### src/rtl/urv_dm_issue_pkg.sv
// Shared definitions for the data-memory issue unit: funct3 load/store codes,
// AHB-Lite encodings, FSM state type and the funct3 -> HSIZE mapping.
package urv_dm_issue_pkg;

    localparam logic [2:0] LDST_B  = 3'b000;
    localparam logic [2:0] LDST_H  = 3'b001;
    localparam logic [2:0] LDST_L  = 3'b010;
    localparam logic [2:0] LDST_BU = 3'b100;
    localparam logic [2:0] LDST_HU = 3'b101;

    localparam logic [1:0] AHB_HTRANS_IDLE   = 2'b00;
    localparam logic [1:0] AHB_HTRANS_NONSEQ = 2'b10;

    localparam logic [2:0] AHB_HSIZE_B = 3'b000;
    localparam logic [2:0] AHB_HSIZE_H = 3'b001;
    localparam logic [2:0] AHB_HSIZE_W = 3'b010;

    typedef enum logic [1:0] {
        ST_IDLE = 2'd0,
        ST_ADDR = 2'd1,
        ST_DATA = 2'd2
    } dm_state_t;

    // Access width depends only on funct3[1:0]; bit 2 only selects sign/zero extension.
    function automatic logic [2:0] fun_to_hsize(input logic [2:0] fun);
        case (fun[1:0])
            2'b00:   return AHB_HSIZE_B;
            2'b01:   return AHB_HSIZE_H;
            default: return AHB_HSIZE_W;
        endcase
    endfunction

endpackage

### src/rtl/urv_dm_issue_if.sv
// Execute-side request signals plus the AHB-Lite data port and writeback
// attributes. master = the issue unit, slave = pipeline/bus side.
interface urv_dm_issue_if;
    logic        x_valid_i;
    logic        x_kill_i;
    logic        x_stall_i;
    logic        x_load_i;
    logic        x_store_i;
    logic [2:0]  x_fun_i;
    logic [31:0] x_dm_addr_i;
    logic [31:0] x_rs2_value_i;
    logic        HREADY;
    logic        HRESP;
    logic [31:0] HADDR;
    logic [1:0]  HTRANS;
    logic [2:0]  HSIZE;
    logic        HWRITE;
    logic [31:0] x_HWDATA_o;
    logic        x_stall_req_o;
    logic        x_misalign_o;
    logic        w_load_o;
    logic        w_store_o;
    logic [2:0]  w_fun_o;
    logic [31:0] w_dm_addr_o;
    logic        w_bus_err_o;

    modport master (
        input  x_valid_i, x_kill_i, x_stall_i, x_load_i, x_store_i, x_fun_i,
               x_dm_addr_i, x_rs2_value_i, HREADY, HRESP,
        output HADDR, HTRANS, HSIZE, HWRITE, x_HWDATA_o, x_stall_req_o,
               x_misalign_o, w_load_o, w_store_o, w_fun_o, w_dm_addr_o, w_bus_err_o
    );

    modport slave (
        output x_valid_i, x_kill_i, x_stall_i, x_load_i, x_store_i, x_fun_i,
               x_dm_addr_i, x_rs2_value_i, HREADY, HRESP,
        input  HADDR, HTRANS, HSIZE, HWRITE, x_HWDATA_o, x_stall_req_o,
               x_misalign_o, w_load_o, w_store_o, w_fun_o, w_dm_addr_o, w_bus_err_o
    );
endinterface

### src/rtl/urv_dm_align.sv
// Combinational access decode: transfer size, alignment check and store data
// replicated across all byte lanes so the slave can pick any lane.
module urv_dm_align
    import urv_dm_issue_pkg::*;
(
    input  logic [2:0]  fun,
    input  logic [1:0]  addr_lsb,
    input  logic        is_store,
    input  logic [31:0] rs2,
    output logic        misaligned,
    output logic [2:0]  hsize,
    output logic [31:0] wdata
);

    assign hsize = fun_to_hsize(fun);

    assign misaligned = ((hsize == AHB_HSIZE_H) && addr_lsb[0]) ||
                        ((hsize == AHB_HSIZE_W) && (addr_lsb != 2'b00));

    genvar gi;
    generate
        for (gi = 0; gi < 4; gi++) begin : g_lane
            logic [7:0] lane_byte;

            // Pick the source byte of rs2 that lands on lane gi for this size.
            always_comb begin
                case (hsize)
                    AHB_HSIZE_B: lane_byte = rs2[7:0];
                    AHB_HSIZE_H: lane_byte = rs2[8*(gi%2) +: 8];
                    default:     lane_byte = rs2[8*gi +: 8];
                endcase
            end

            assign wdata[8*gi +: 8] = is_store ? lane_byte : 8'h00;
        end
    endgenerate

endmodule

### src/rtl/urv_dm_issue.sv
// Load/store address-phase unit on the AHB-Lite data port. One transfer is in
// flight at a time; a new address phase may start on the edge the previous
// data phase completes without error.
module urv_dm_issue
    import urv_dm_issue_pkg::*;
(
    input  logic            clk_i,
    input  logic            rst_i,
    urv_dm_issue_if.master  bus
);

    dm_state_t   state_reg;
    logic [1:0]  htrans_reg;
    logic [31:0] haddr_reg;
    logic [2:0]  hsize_reg;
    logic        hwrite_reg;
    logic [31:0] hwdata_reg;
    logic        w_load_reg;
    logic        w_store_reg;
    logic [2:0]  w_fun_reg;
    logic [31:0] w_dm_addr_reg;
    logic        w_bus_err_reg;

    logic        req;
    logic        misaligned;
    logic        aligned_req;
    logic        can_accept;
    logic        accept;
    logic [2:0]  hsize_next;
    logic [31:0] hwdata_next;

    urv_dm_align u_align (
        .fun        (bus.x_fun_i),
        .addr_lsb   (bus.x_dm_addr_i[1:0]),
        .is_store   (bus.x_store_i),
        .rs2        (bus.x_rs2_value_i),
        .misaligned (misaligned),
        .hsize      (hsize_next),
        .wdata      (hwdata_next)
    );

    assign req = bus.x_valid_i & (bus.x_load_i | bus.x_store_i) &
                 ~bus.x_kill_i & ~bus.x_stall_i;
    assign aligned_req = req & ~misaligned;

    // An error response never frees the port on its final cycle: the next
    // request waits one cycle so writeback sees the error first.
    assign can_accept = (state_reg == ST_IDLE) |
                        ((state_reg == ST_DATA) & bus.HREADY & ~bus.HRESP);
    assign accept = aligned_req & can_accept;

    assign bus.x_stall_req_o = aligned_req & ~can_accept;
    assign bus.x_misalign_o  = req & misaligned;

    // Issue FSM: accept into the address phase, advance through the data phase on HREADY.
    always_ff @(posedge clk_i) begin
        if (rst_i) begin
            state_reg     <= ST_IDLE;
            htrans_reg    <= AHB_HTRANS_IDLE;
            haddr_reg     <= '0;
            hsize_reg     <= AHB_HSIZE_B;
            hwrite_reg    <= 1'b0;
            hwdata_reg    <= '0;
            w_load_reg    <= 1'b0;
            w_store_reg   <= 1'b0;
            w_fun_reg     <= '0;
            w_dm_addr_reg <= '0;
            w_bus_err_reg <= 1'b0;
        end else begin
            w_bus_err_reg <= 1'b0;
            if (accept) begin
                state_reg     <= ST_ADDR;
                htrans_reg    <= AHB_HTRANS_NONSEQ;
                haddr_reg     <= bus.x_dm_addr_i;
                hsize_reg     <= hsize_next;
                hwrite_reg    <= bus.x_store_i;
                hwdata_reg    <= hwdata_next;
                w_load_reg    <= bus.x_load_i;
                w_store_reg   <= bus.x_store_i;
                w_fun_reg     <= bus.x_fun_i;
                w_dm_addr_reg <= bus.x_dm_addr_i;
            end else begin
                case (state_reg)
                    ST_IDLE: begin
                        state_reg <= ST_IDLE;
                    end
                    ST_ADDR: begin
                        if (bus.HREADY) begin
                            state_reg  <= ST_DATA;
                            htrans_reg <= AHB_HTRANS_IDLE;
                        end
                    end
                    ST_DATA: begin
                        if (bus.HREADY) begin
                            state_reg     <= ST_IDLE;
                            w_bus_err_reg <= bus.HRESP;
                        end
                    end
                    default: begin
                        state_reg  <= ST_IDLE;
                        htrans_reg <= AHB_HTRANS_IDLE;
                    end
                endcase
            end
        end
    end

    assign bus.HADDR       = haddr_reg;
    assign bus.HTRANS      = htrans_reg;
    assign bus.HSIZE       = hsize_reg;
    assign bus.HWRITE      = hwrite_reg;
    assign bus.x_HWDATA_o  = hwdata_reg;
    assign bus.w_load_o    = w_load_reg;
    assign bus.w_store_o   = w_store_reg;
    assign bus.w_fun_o     = w_fun_reg;
    assign bus.w_dm_addr_o = w_dm_addr_reg;
    assign bus.w_bus_err_o = w_bus_err_reg;

endmodule

### src/flat_wrapper.sv
// flat-port wrapper written by rule: the top's interface ports become plain ports
module urv_dm_issue_flat import urv_dm_issue_pkg::*;
  (clk_i, rst_i, bus_x_valid_i, bus_x_kill_i, bus_x_stall_i, bus_x_load_i, bus_x_store_i, bus_x_fun_i, bus_x_dm_addr_i, bus_x_rs2_value_i, bus_HREADY, bus_HRESP, bus_HADDR, bus_HTRANS, bus_HSIZE, bus_HWRITE, bus_x_HWDATA_o, bus_x_stall_req_o, bus_x_misalign_o, bus_w_load_o, bus_w_store_o, bus_w_fun_o, bus_w_dm_addr_o, bus_w_bus_err_o);
  urv_dm_issue_if bus_i ();
  input  logic clk_i;
  input  logic rst_i;
  input wire logic [$bits(bus_i.x_valid_i)-1:0] bus_x_valid_i;
  input wire logic [$bits(bus_i.x_kill_i)-1:0] bus_x_kill_i;
  input wire logic [$bits(bus_i.x_stall_i)-1:0] bus_x_stall_i;
  input wire logic [$bits(bus_i.x_load_i)-1:0] bus_x_load_i;
  input wire logic [$bits(bus_i.x_store_i)-1:0] bus_x_store_i;
  input wire logic [$bits(bus_i.x_fun_i)-1:0] bus_x_fun_i;
  input wire logic [$bits(bus_i.x_dm_addr_i)-1:0] bus_x_dm_addr_i;
  input wire logic [$bits(bus_i.x_rs2_value_i)-1:0] bus_x_rs2_value_i;
  input wire logic [$bits(bus_i.HREADY)-1:0] bus_HREADY;
  input wire logic [$bits(bus_i.HRESP)-1:0] bus_HRESP;
  output wire logic [$bits(bus_i.HADDR)-1:0] bus_HADDR;
  output wire logic [$bits(bus_i.HTRANS)-1:0] bus_HTRANS;
  output wire logic [$bits(bus_i.HSIZE)-1:0] bus_HSIZE;
  output wire logic [$bits(bus_i.HWRITE)-1:0] bus_HWRITE;
  output wire logic [$bits(bus_i.x_HWDATA_o)-1:0] bus_x_HWDATA_o;
  output wire logic [$bits(bus_i.x_stall_req_o)-1:0] bus_x_stall_req_o;
  output wire logic [$bits(bus_i.x_misalign_o)-1:0] bus_x_misalign_o;
  output wire logic [$bits(bus_i.w_load_o)-1:0] bus_w_load_o;
  output wire logic [$bits(bus_i.w_store_o)-1:0] bus_w_store_o;
  output wire logic [$bits(bus_i.w_fun_o)-1:0] bus_w_fun_o;
  output wire logic [$bits(bus_i.w_dm_addr_o)-1:0] bus_w_dm_addr_o;
  output wire logic [$bits(bus_i.w_bus_err_o)-1:0] bus_w_bus_err_o;
  assign bus_i.x_valid_i = bus_x_valid_i;
  assign bus_i.x_kill_i = bus_x_kill_i;
  assign bus_i.x_stall_i = bus_x_stall_i;
  assign bus_i.x_load_i = bus_x_load_i;
  assign bus_i.x_store_i = bus_x_store_i;
  assign bus_i.x_fun_i = bus_x_fun_i;
  assign bus_i.x_dm_addr_i = bus_x_dm_addr_i;
  assign bus_i.x_rs2_value_i = bus_x_rs2_value_i;
  assign bus_i.HREADY = bus_HREADY;
  assign bus_i.HRESP = bus_HRESP;
  assign bus_HADDR = bus_i.HADDR;
  assign bus_HTRANS = bus_i.HTRANS;
  assign bus_HSIZE = bus_i.HSIZE;
  assign bus_HWRITE = bus_i.HWRITE;
  assign bus_x_HWDATA_o = bus_i.x_HWDATA_o;
  assign bus_x_stall_req_o = bus_i.x_stall_req_o;
  assign bus_x_misalign_o = bus_i.x_misalign_o;
  assign bus_w_load_o = bus_i.w_load_o;
  assign bus_w_store_o = bus_i.w_store_o;
  assign bus_w_fun_o = bus_i.w_fun_o;
  assign bus_w_dm_addr_o = bus_i.w_dm_addr_o;
  assign bus_w_bus_err_o = bus_i.w_bus_err_o;
  urv_dm_issue u_core (.clk_i(clk_i), .rst_i(rst_i), .bus(bus_i));
endmodule
### config.mk
export PLATFORM = ihp-sg13g2
export DESIGN_NAME = urv_dm_issue_flat
export DESIGN_NICKNAME = d
export VERILOG_FILES = /design/src/rtl/urv_dm_issue_pkg.sv /design/src/rtl/urv_dm_issue_if.sv /design/src/rtl/urv_dm_align.sv /design/src/rtl/urv_dm_issue.sv /design/src/flat_wrapper.sv
export SDC_FILE = /design/constraint.sdc
export NUM_CORES = 1
export LEC_CHECK = 0
export ABC_AREA = 1
export BUFFER_PORTS_ARGS = -buffer_cell sg13g2_buf_2
export CAP_MARGIN = 20
export CORE_UTILIZATION = 45
export DETAILED_ROUTE_END_ITERATION = 10
export HOLD_SLACK_MARGIN = 0.1
export PLACE_DENSITY_LB_ADDON = 0.1
export SLEW_MARGIN = 0
export SYNTH_ARGS = -nofsm -noshare
export SYNTH_HDL_FRONTEND = slang
export SYNTH_SLANG_ARGS = --single-unit
### constraint.sdc
create_clock -name clk_i -period 1.1 [get_ports clk_i]
set_input_delay 0.055 -clock clk_i [delete_from_list [all_inputs] [get_ports clk_i]]
set_output_delay 0.055 -clock clk_i [all_outputs]
set_load 0.1 [all_outputs]
==> results of run 1 <==
-- critical path, cell delays in order (launching register included) --
cell      delay [ps]
dfrbpq_2         190
a21oi_2           80
buf_8             90
buf_8             70
nor3_2            90
buf_8            140
-- cells in the mapped netlist (8+ instances only) --
library cell / n
nor2b_1: 38
buf_1: 58
dfrbpq_1: 74
nand2_1: 90
nand3_1: 88
o21ai_1: 9
mux2_1: 8
nand2b_2: 12
inv_1: 48
nand4_1: 33
buf_8: 8
nand2b_1: 25
-- kinds of logic after synthesis --
family,after synthesis,share of synthesized area (%)
and+or+nand+nor,298,35.31
AOI/OAI and AO/OA,14,1.681
buffers and inverters,124,12.90
DFF,74,47.99
other,2,0.1922
muxes,8,1.922
-- how the worst max path moves through the flow --
stage,start,end,depth (start not counted)
4_1_cts,u_core.state_reg[0],bus_x_stall_req_o,5
3_5_place_dp,bus_HRESP,u_core.bus.x_HWDATA_o[14],7
2_1_floorplan,u_core.state_reg[1],bus_x_stall_req_o,4
5_1_grt,u_core.state_reg[1],bus_x_stall_req_o,5
3_3_place_gp,bus_HRESP,u_core.bus.x_HWDATA_o[14],7
6_report,u_core.state_reg[1],bus_x_stall_req_o,5
-- power by group --
| part | total, uW | switching [uW] | internal, uW |
|---|---|---|---|
| registers | 3740 | 25.2 | 3720 |
| clock network | 1850 | 742 | 1110 |
| logic | 1070 | 649 | 418 |
-- timing repair --
item / in CTS / in global routing
hold buffers: 71 / 0
setup buffers: 3 / 1
setup endpoints to repair: 30 / 49
resized for setup: 7 / 4
endpoints found under the hold margin: 73 / 0
pin swaps: 2 / 2
-- layout make-up --
cell class / instances / area [sq um] / area share, %
inverter: 50 / 275.8 / 2.407
sequential: 74 / 3629 / 31.67
tie: 76 / 551.6 / 4.813
clock inverter: 6 / 32.66 / 0.2850
timing repair buffer: 327 / 3627 / 31.65
clock buffer: 17 / 391.9 / 3.420
multi-input combinational: 320 / 2952 / 25.76
-- through the flow --
step	cell area (sq um)	hold WS, ps
2_1_floorplan	8098	107.7
3_3_place_gp	9789	194.0
3_5_place_dp	9789	209.1
4_1_cts	11430	124.9
5_1_grt	11460	167.7
6_report	11460	142.2
-- routing by layer --
layer | vias to the layer above | track usage [%]
Metal1 | 2326 | -
Metal2 | 1926 | 27.94
Metal3 | 114 | 14.87
Metal4 | 2 | 0.5915
Metal5 | - | 0
==> impl_metrics.py, run 1 <==
metrics = {
    "hold_path": {
        "holdCritPathClass": "in2reg",
        "whs_endpoint": "u_core.bus.x_HWDATA_o[27]",
        "holdPathStages": 6,
        "min_from": "bus_x_fun_i[1]",
    },
    "place": {
        "dp.cells": 772,
        "hpwlAfterDp_um": 15430,
        "port_buffers": 183,
        "pre_cts_ws_ps": -62.03,
        "place_congestion": 0.6160,
    },
    "final_layout": {
        "synthToLayoutAreaGrowth_pct": 51.72,
        "final_util_pct": 71.15,
        "final_common_cell": "buf_2",
        "layout_common_cells": "199 x buf_2, 90 x nand2_1, 88 x nand3_1",
        "antenna_cells": 0,
        "drive_gt1_share_pct": 29.43,
        "final_nets": 942,
        "fillers": 773,
        "final_cells": 870,
    },
    "routing": {
        "ant_nets": 0,
        "wl_metal4_um": 852,
        "dr_wl_metal3_um": 8259,
        "via_count": 4368,
        "routed_wl_um": 21010,
        "first_pass_iters": 4,
        "routed_via_density": 5.021,
        "drc": 0,
        "routed.top_layer": "Metal5",
        "wire_per_inst_um": 24.14,
        "wl_metal2_um": 11890,
        "drt_iter0_markers": 247,
    },
    "floorplanning": {
        "num_io_pins": 186,
        "num_tap_cells": 0,
        "core-area_sq_mm": 0.01611,
        "die_x_um": 164.6,
        "start_util_pct": 46.90,
        "fp-row-count": 33,
        "die-area_sq_mm": 0.02708,
        "chipHeight_um": 164.6,
    },
    "pwr": {
        "power.density_mw_per_mm2": 581.3,
        "totalPowerFinal_uw": 6661,
        "leakage_uw": 0.3839,
        "vdd_drop_max_v": 0.02046,
    },
    "global_routing": {
        "first_global_vias": 4493,
        "grt_max_degree": 17,
        "grt_pass1_wl_um": 31520,
        "antenna_found_initial": 0,
        "grt-ovfl-total": 0,
        "track_usage_pct": 10.47,
    },
    "critical_path": {
        "setup.worst_path.end_class": "primary output",
        "rr_startpoint": "u_core.state_reg[1]",
        "worst_ep_arrival_time_ps": 990,
        "worstPathMaxFanout": 3,
        "worst_r2r_path_depth": 7,
        "cp-start-kind": "register",
        "required_ps": 1040,
        "crit_type": "reg2out",
        "r2r-end": "u_core.bus.HADDR[23]",
        "r2r_slack_ps": 90,
    },
    "cts": {
        "path_clk_slew_ps": 30,
        "clockRootBuffer": "buf_4",
        "cts_sinks": 74,
        "clk_path_buf_depth": 2,
        "htree_levels": 4,
        "cts_buffers": 17,
        "clk_latency_ps": 330,
        "tritoncts": "done",
    },
    "synthesis": {
        "yosysSeqAreaShare_pct": 47.99,
        "synthTopCellsByArea": "dfrbpq_1 48%, nand3_1 11%, nand2_1 8.6%",
        "synth.ff_latch_count": 74,
        "synth_top_area_share_pct": 47.99,
        "synth.avg_cell_area_sq_um": 14.53,
        "netlist_area_sq_mm": 0.007553,
        "syn_inst": 520,
        "synth_area_leader_cell": "dfrbpq_1",
        "ys.warnings.count": 1,
        "synthDistinctLibCells": 23,
        "synth_flop_cell": "dfrbpq_1",
    },
    "timing": {
        "tightest_slew_ps": 242.0,
        "finalSetupViolations": 0,
        "period_needed_ps": 1043,
        "maxSlewHeadroom_pct": 90.35,
        "final.setup.tns_ps": 0,
        "hold_violations": 0,
        "maxSlewViolCount": 0,
        "skew_ps": 4.728,
        "setup_slack_ps": 56.67,
        "max_freq_mhz": 958.5,
        "drv_fanout": 1,
        "final.period_utilization_pct": 94.85,
    },
    "run_status": {
        "failed_checks": "max-fanout violations",
        "status": "finished, violations left",
    },
    "job": {
        "maxCapViolations": 0,
    },
}
Note: power is estimated with default switching activity, not from simulation.
==> run 2: changes to the inputs <==
- REMOVE_ABC_BUFFERS: not set -> 1
==> run 2 against run 1 <==
The flow still finishes with violations (max-fanout violations); setup slack worse by 21 ps; sequential share of layout area up 0.29 points; critical path type is now in2reg; critical endpoint is now u_core.bus.x_HWDATA_o[5]; non-clock buffer count down 6; final cell count down 0.69%; routed wire length down 7.4%; first-iteration DRC count down 42%; largest power group unchanged; count of clock-buffer cells in the layout unchanged; via count down 1.8%; core utilization down 0.69 points; fmax down 2.0%; design area down 0.97%; global-route usage down 0.89 points.
==> impl_metrics.py, run 2 (synthesis results as in run 1) <==
metrics = {
    "run_status": {
        "status": "finished, violations left",
        "failed_checks": "max-fanout violations",
    },
    "pwr": {
        "seqPwrFrac_pct": 56.3,
        "clkPwrFrac_pct": 27.9,
        "combPwrFrac_pct": 15.8,
        "leakage_uw": 0.3871,
        "p_int_uw": 5236,
        "switching_share_pct": 21.20,
        "power.switching_uw": 1409,
        "vdd_drop_max_v": 0.008423,
        "power.density_mw_per_mm2": 585.5,
    },
    "routing": {
        "drc": 0,
        "routed_wl_um": 19440,
        "routed_via_density": 4.964,
        "first_pass_iters": 4,
        "drt_iter0_markers": 144,
        "via_count": 4289,
        "wire_per_inst_um": 22.50,
        "ant_nets": 0,
    },
    "place": {
        "place_congestion": 0.5369,
        "hpwlAfterDp_um": 14620,
        "port_buffers": 183,
    },
    "timing": {
        "tightest_slew_ps": 237.2,
        "final.period_utilization_pct": 96.80,
        "max_freq_mhz": 939.1,
        "hold_violations": 0,
        "period_needed_ps": 1065,
        "maxSlewViolCount": 0,
        "rsz0062_at_grt": "true",
        "finalSetupViolations": 0,
        "drv_fanout": 1,
        "maxSlewHeadroom_pct": 90.54,
        "skew_ps": 2.373,
        "final.setup.tns_ps": 0,
        "whs_ps": 126.9,
    },
    "floorplanning": {
        "fp-row-count": 33,
        "num_tap_cells": 0,
        "die-area_sq_mm": 0.02708,
        "chipHeight_um": 164.6,
        "num_io_pins": 186,
        "core-area_sq_mm": 0.01611,
        "start_util_pct": 46.90,
        "die_x_um": 164.6,
    },
    "critical_path": {
        "cp-start-kind": "primary input",
        "worst_ep_arrival_time_ps": 1270,
        "worstPathMaxFanout": 8,
        "crit_cells": 10,
        "crit_type": "in2reg",
        "path_cells": "dlygate4sd3_1 -> buf_2 -> a21oi_1 -> nor2b_2 -> nor2_2 -> nand2_2 -> buf_4 -> buf_1 -> nand3_1 -> nand2_1",
        "required_ps": 1300,
        "setup.worst_path.end_class": "register",
        "cpPeakStageDelay_ps": 380,
        "worst-path-buf-inv": 4,
        "slowest_stage": "dlygate4sd3_1",
        "critPathTopFamily": "buffers and inverters",
        "worst_r2r_path_depth": 7,
    },
    "final_layout": {
        "final_nets": 936,
        "antenna_cells": 0,
        "synthToLayoutAreaGrowth_pct": 50.25,
        "layout_common_cells": "204 x buf_2, 90 x nand2_1, 88 x nand3_1",
        "drive_gt1_share_pct": 29.28,
        "final_common_cell": "buf_2",
    },
    "global_routing": {
        "grt_pass1_wl_um": 29400,
        "antenna_found_initial": 0,
        "grt_max_degree": 17,
        "first_global_vias": 4427,
        "grt-ovfl-total": 0,
        "track_usage_pct": 9.582,
    },
    "cts": {
        "clk_latency_ps": 330,
        "tritoncts": "done",
        "path_clk_slew_ps": 30,
        "clk_path_buf_depth": 2,
        "clockRootBuffer": "buf_4",
        "htree_levels": 4,
        "cts_buffers": 17,
        "cts_sinks": 74,
    },
    "hold_path": {
        "holdCritPathClass": "in2reg",
        "holdPathStages": 6,
    },
    "job": {
        "maxCapViolations": 0,
    },
}
run 2: cell types whose count changed in the layout (fill, tap and decap cells not counted), moves of 2 or more:
cell	previous run	this run
buf_1	39	35
buf_16	0	2
buf_2	199	204
buf_8	29	19
run 2: worst paths after layout:
path                                   from                        end  slack (ps)
setup / recovery         bus_x_dm_addr_i[0]   u_core.bus.x_HWDATA_o[5]          40
hold / removal                bus_x_store_i          u_core.bus.HWRITE         130
setup reg to reg        u_core.state_reg[1]   u_core.bus.x_HWDATA_o[5]          80
hold reg to reg   u_core.bus.x_HWDATA_o[14]  u_core.bus.x_HWDATA_o[14]         290
run 2: layout make-up:
type,count,area (sq um)
repair buffers,321,3514
clock buffers,17,391.9
clock inverters,6,32.66
flip-flops and latches,74,3627
inverters,50,275.8
tie cells,76,551.6
fillers,781,4757
multi-input cells,320,2956
run 2: tightest hold or removal path: stages:
cell and delay (ps):
buf_2 60, inv_1 60, nor2_1 60, buf_8 90, nand3_1 50, nand2_1 50
run 2: timing repair:
action	CTS	global route
hold buffers	72	0
endpoints found under the setup margin	38	49
hold endpoints to repair	73	0
pin swaps	2	1
cloned	0	0
setup buffers	1	0
resized for setup	4	12
run 2: layer usage:
layer	wire length, um	vias up	global-route usage, %
Metal1	-	2309	-
Metal2	10570	1882	24.35
Metal3	8404	91	14.86
Metal4	454	7	0.1352
Metal5	12	-	0
run 2: metrics by stage:
stage               cell area [sq um]  worst slack, ps  utilization [%]  total power [uW]  cells
finish                          11350            35.18            70.46              6645    864
global route                    11350           -36.79            70.46              6878    864
CTS                             11320            3.727            70.27              6680    864
detailed placement               9689           -36.63            60.16              4652    768
global placement                 9689           -18.17            60.16              4643    768
floorplan                        7392            -2050                -              4363    520
run 2: power by group through the flow:
stage               sequential [uW]  combinational [uW]  clock (uW)
CTS                            3740                1040        1900
floorplan                      4100                 262           0
global route                   3740                1110        2020
global placement               3770                 869           0
detailed placement             3780                 875           0
finish                         3740                1050        1850
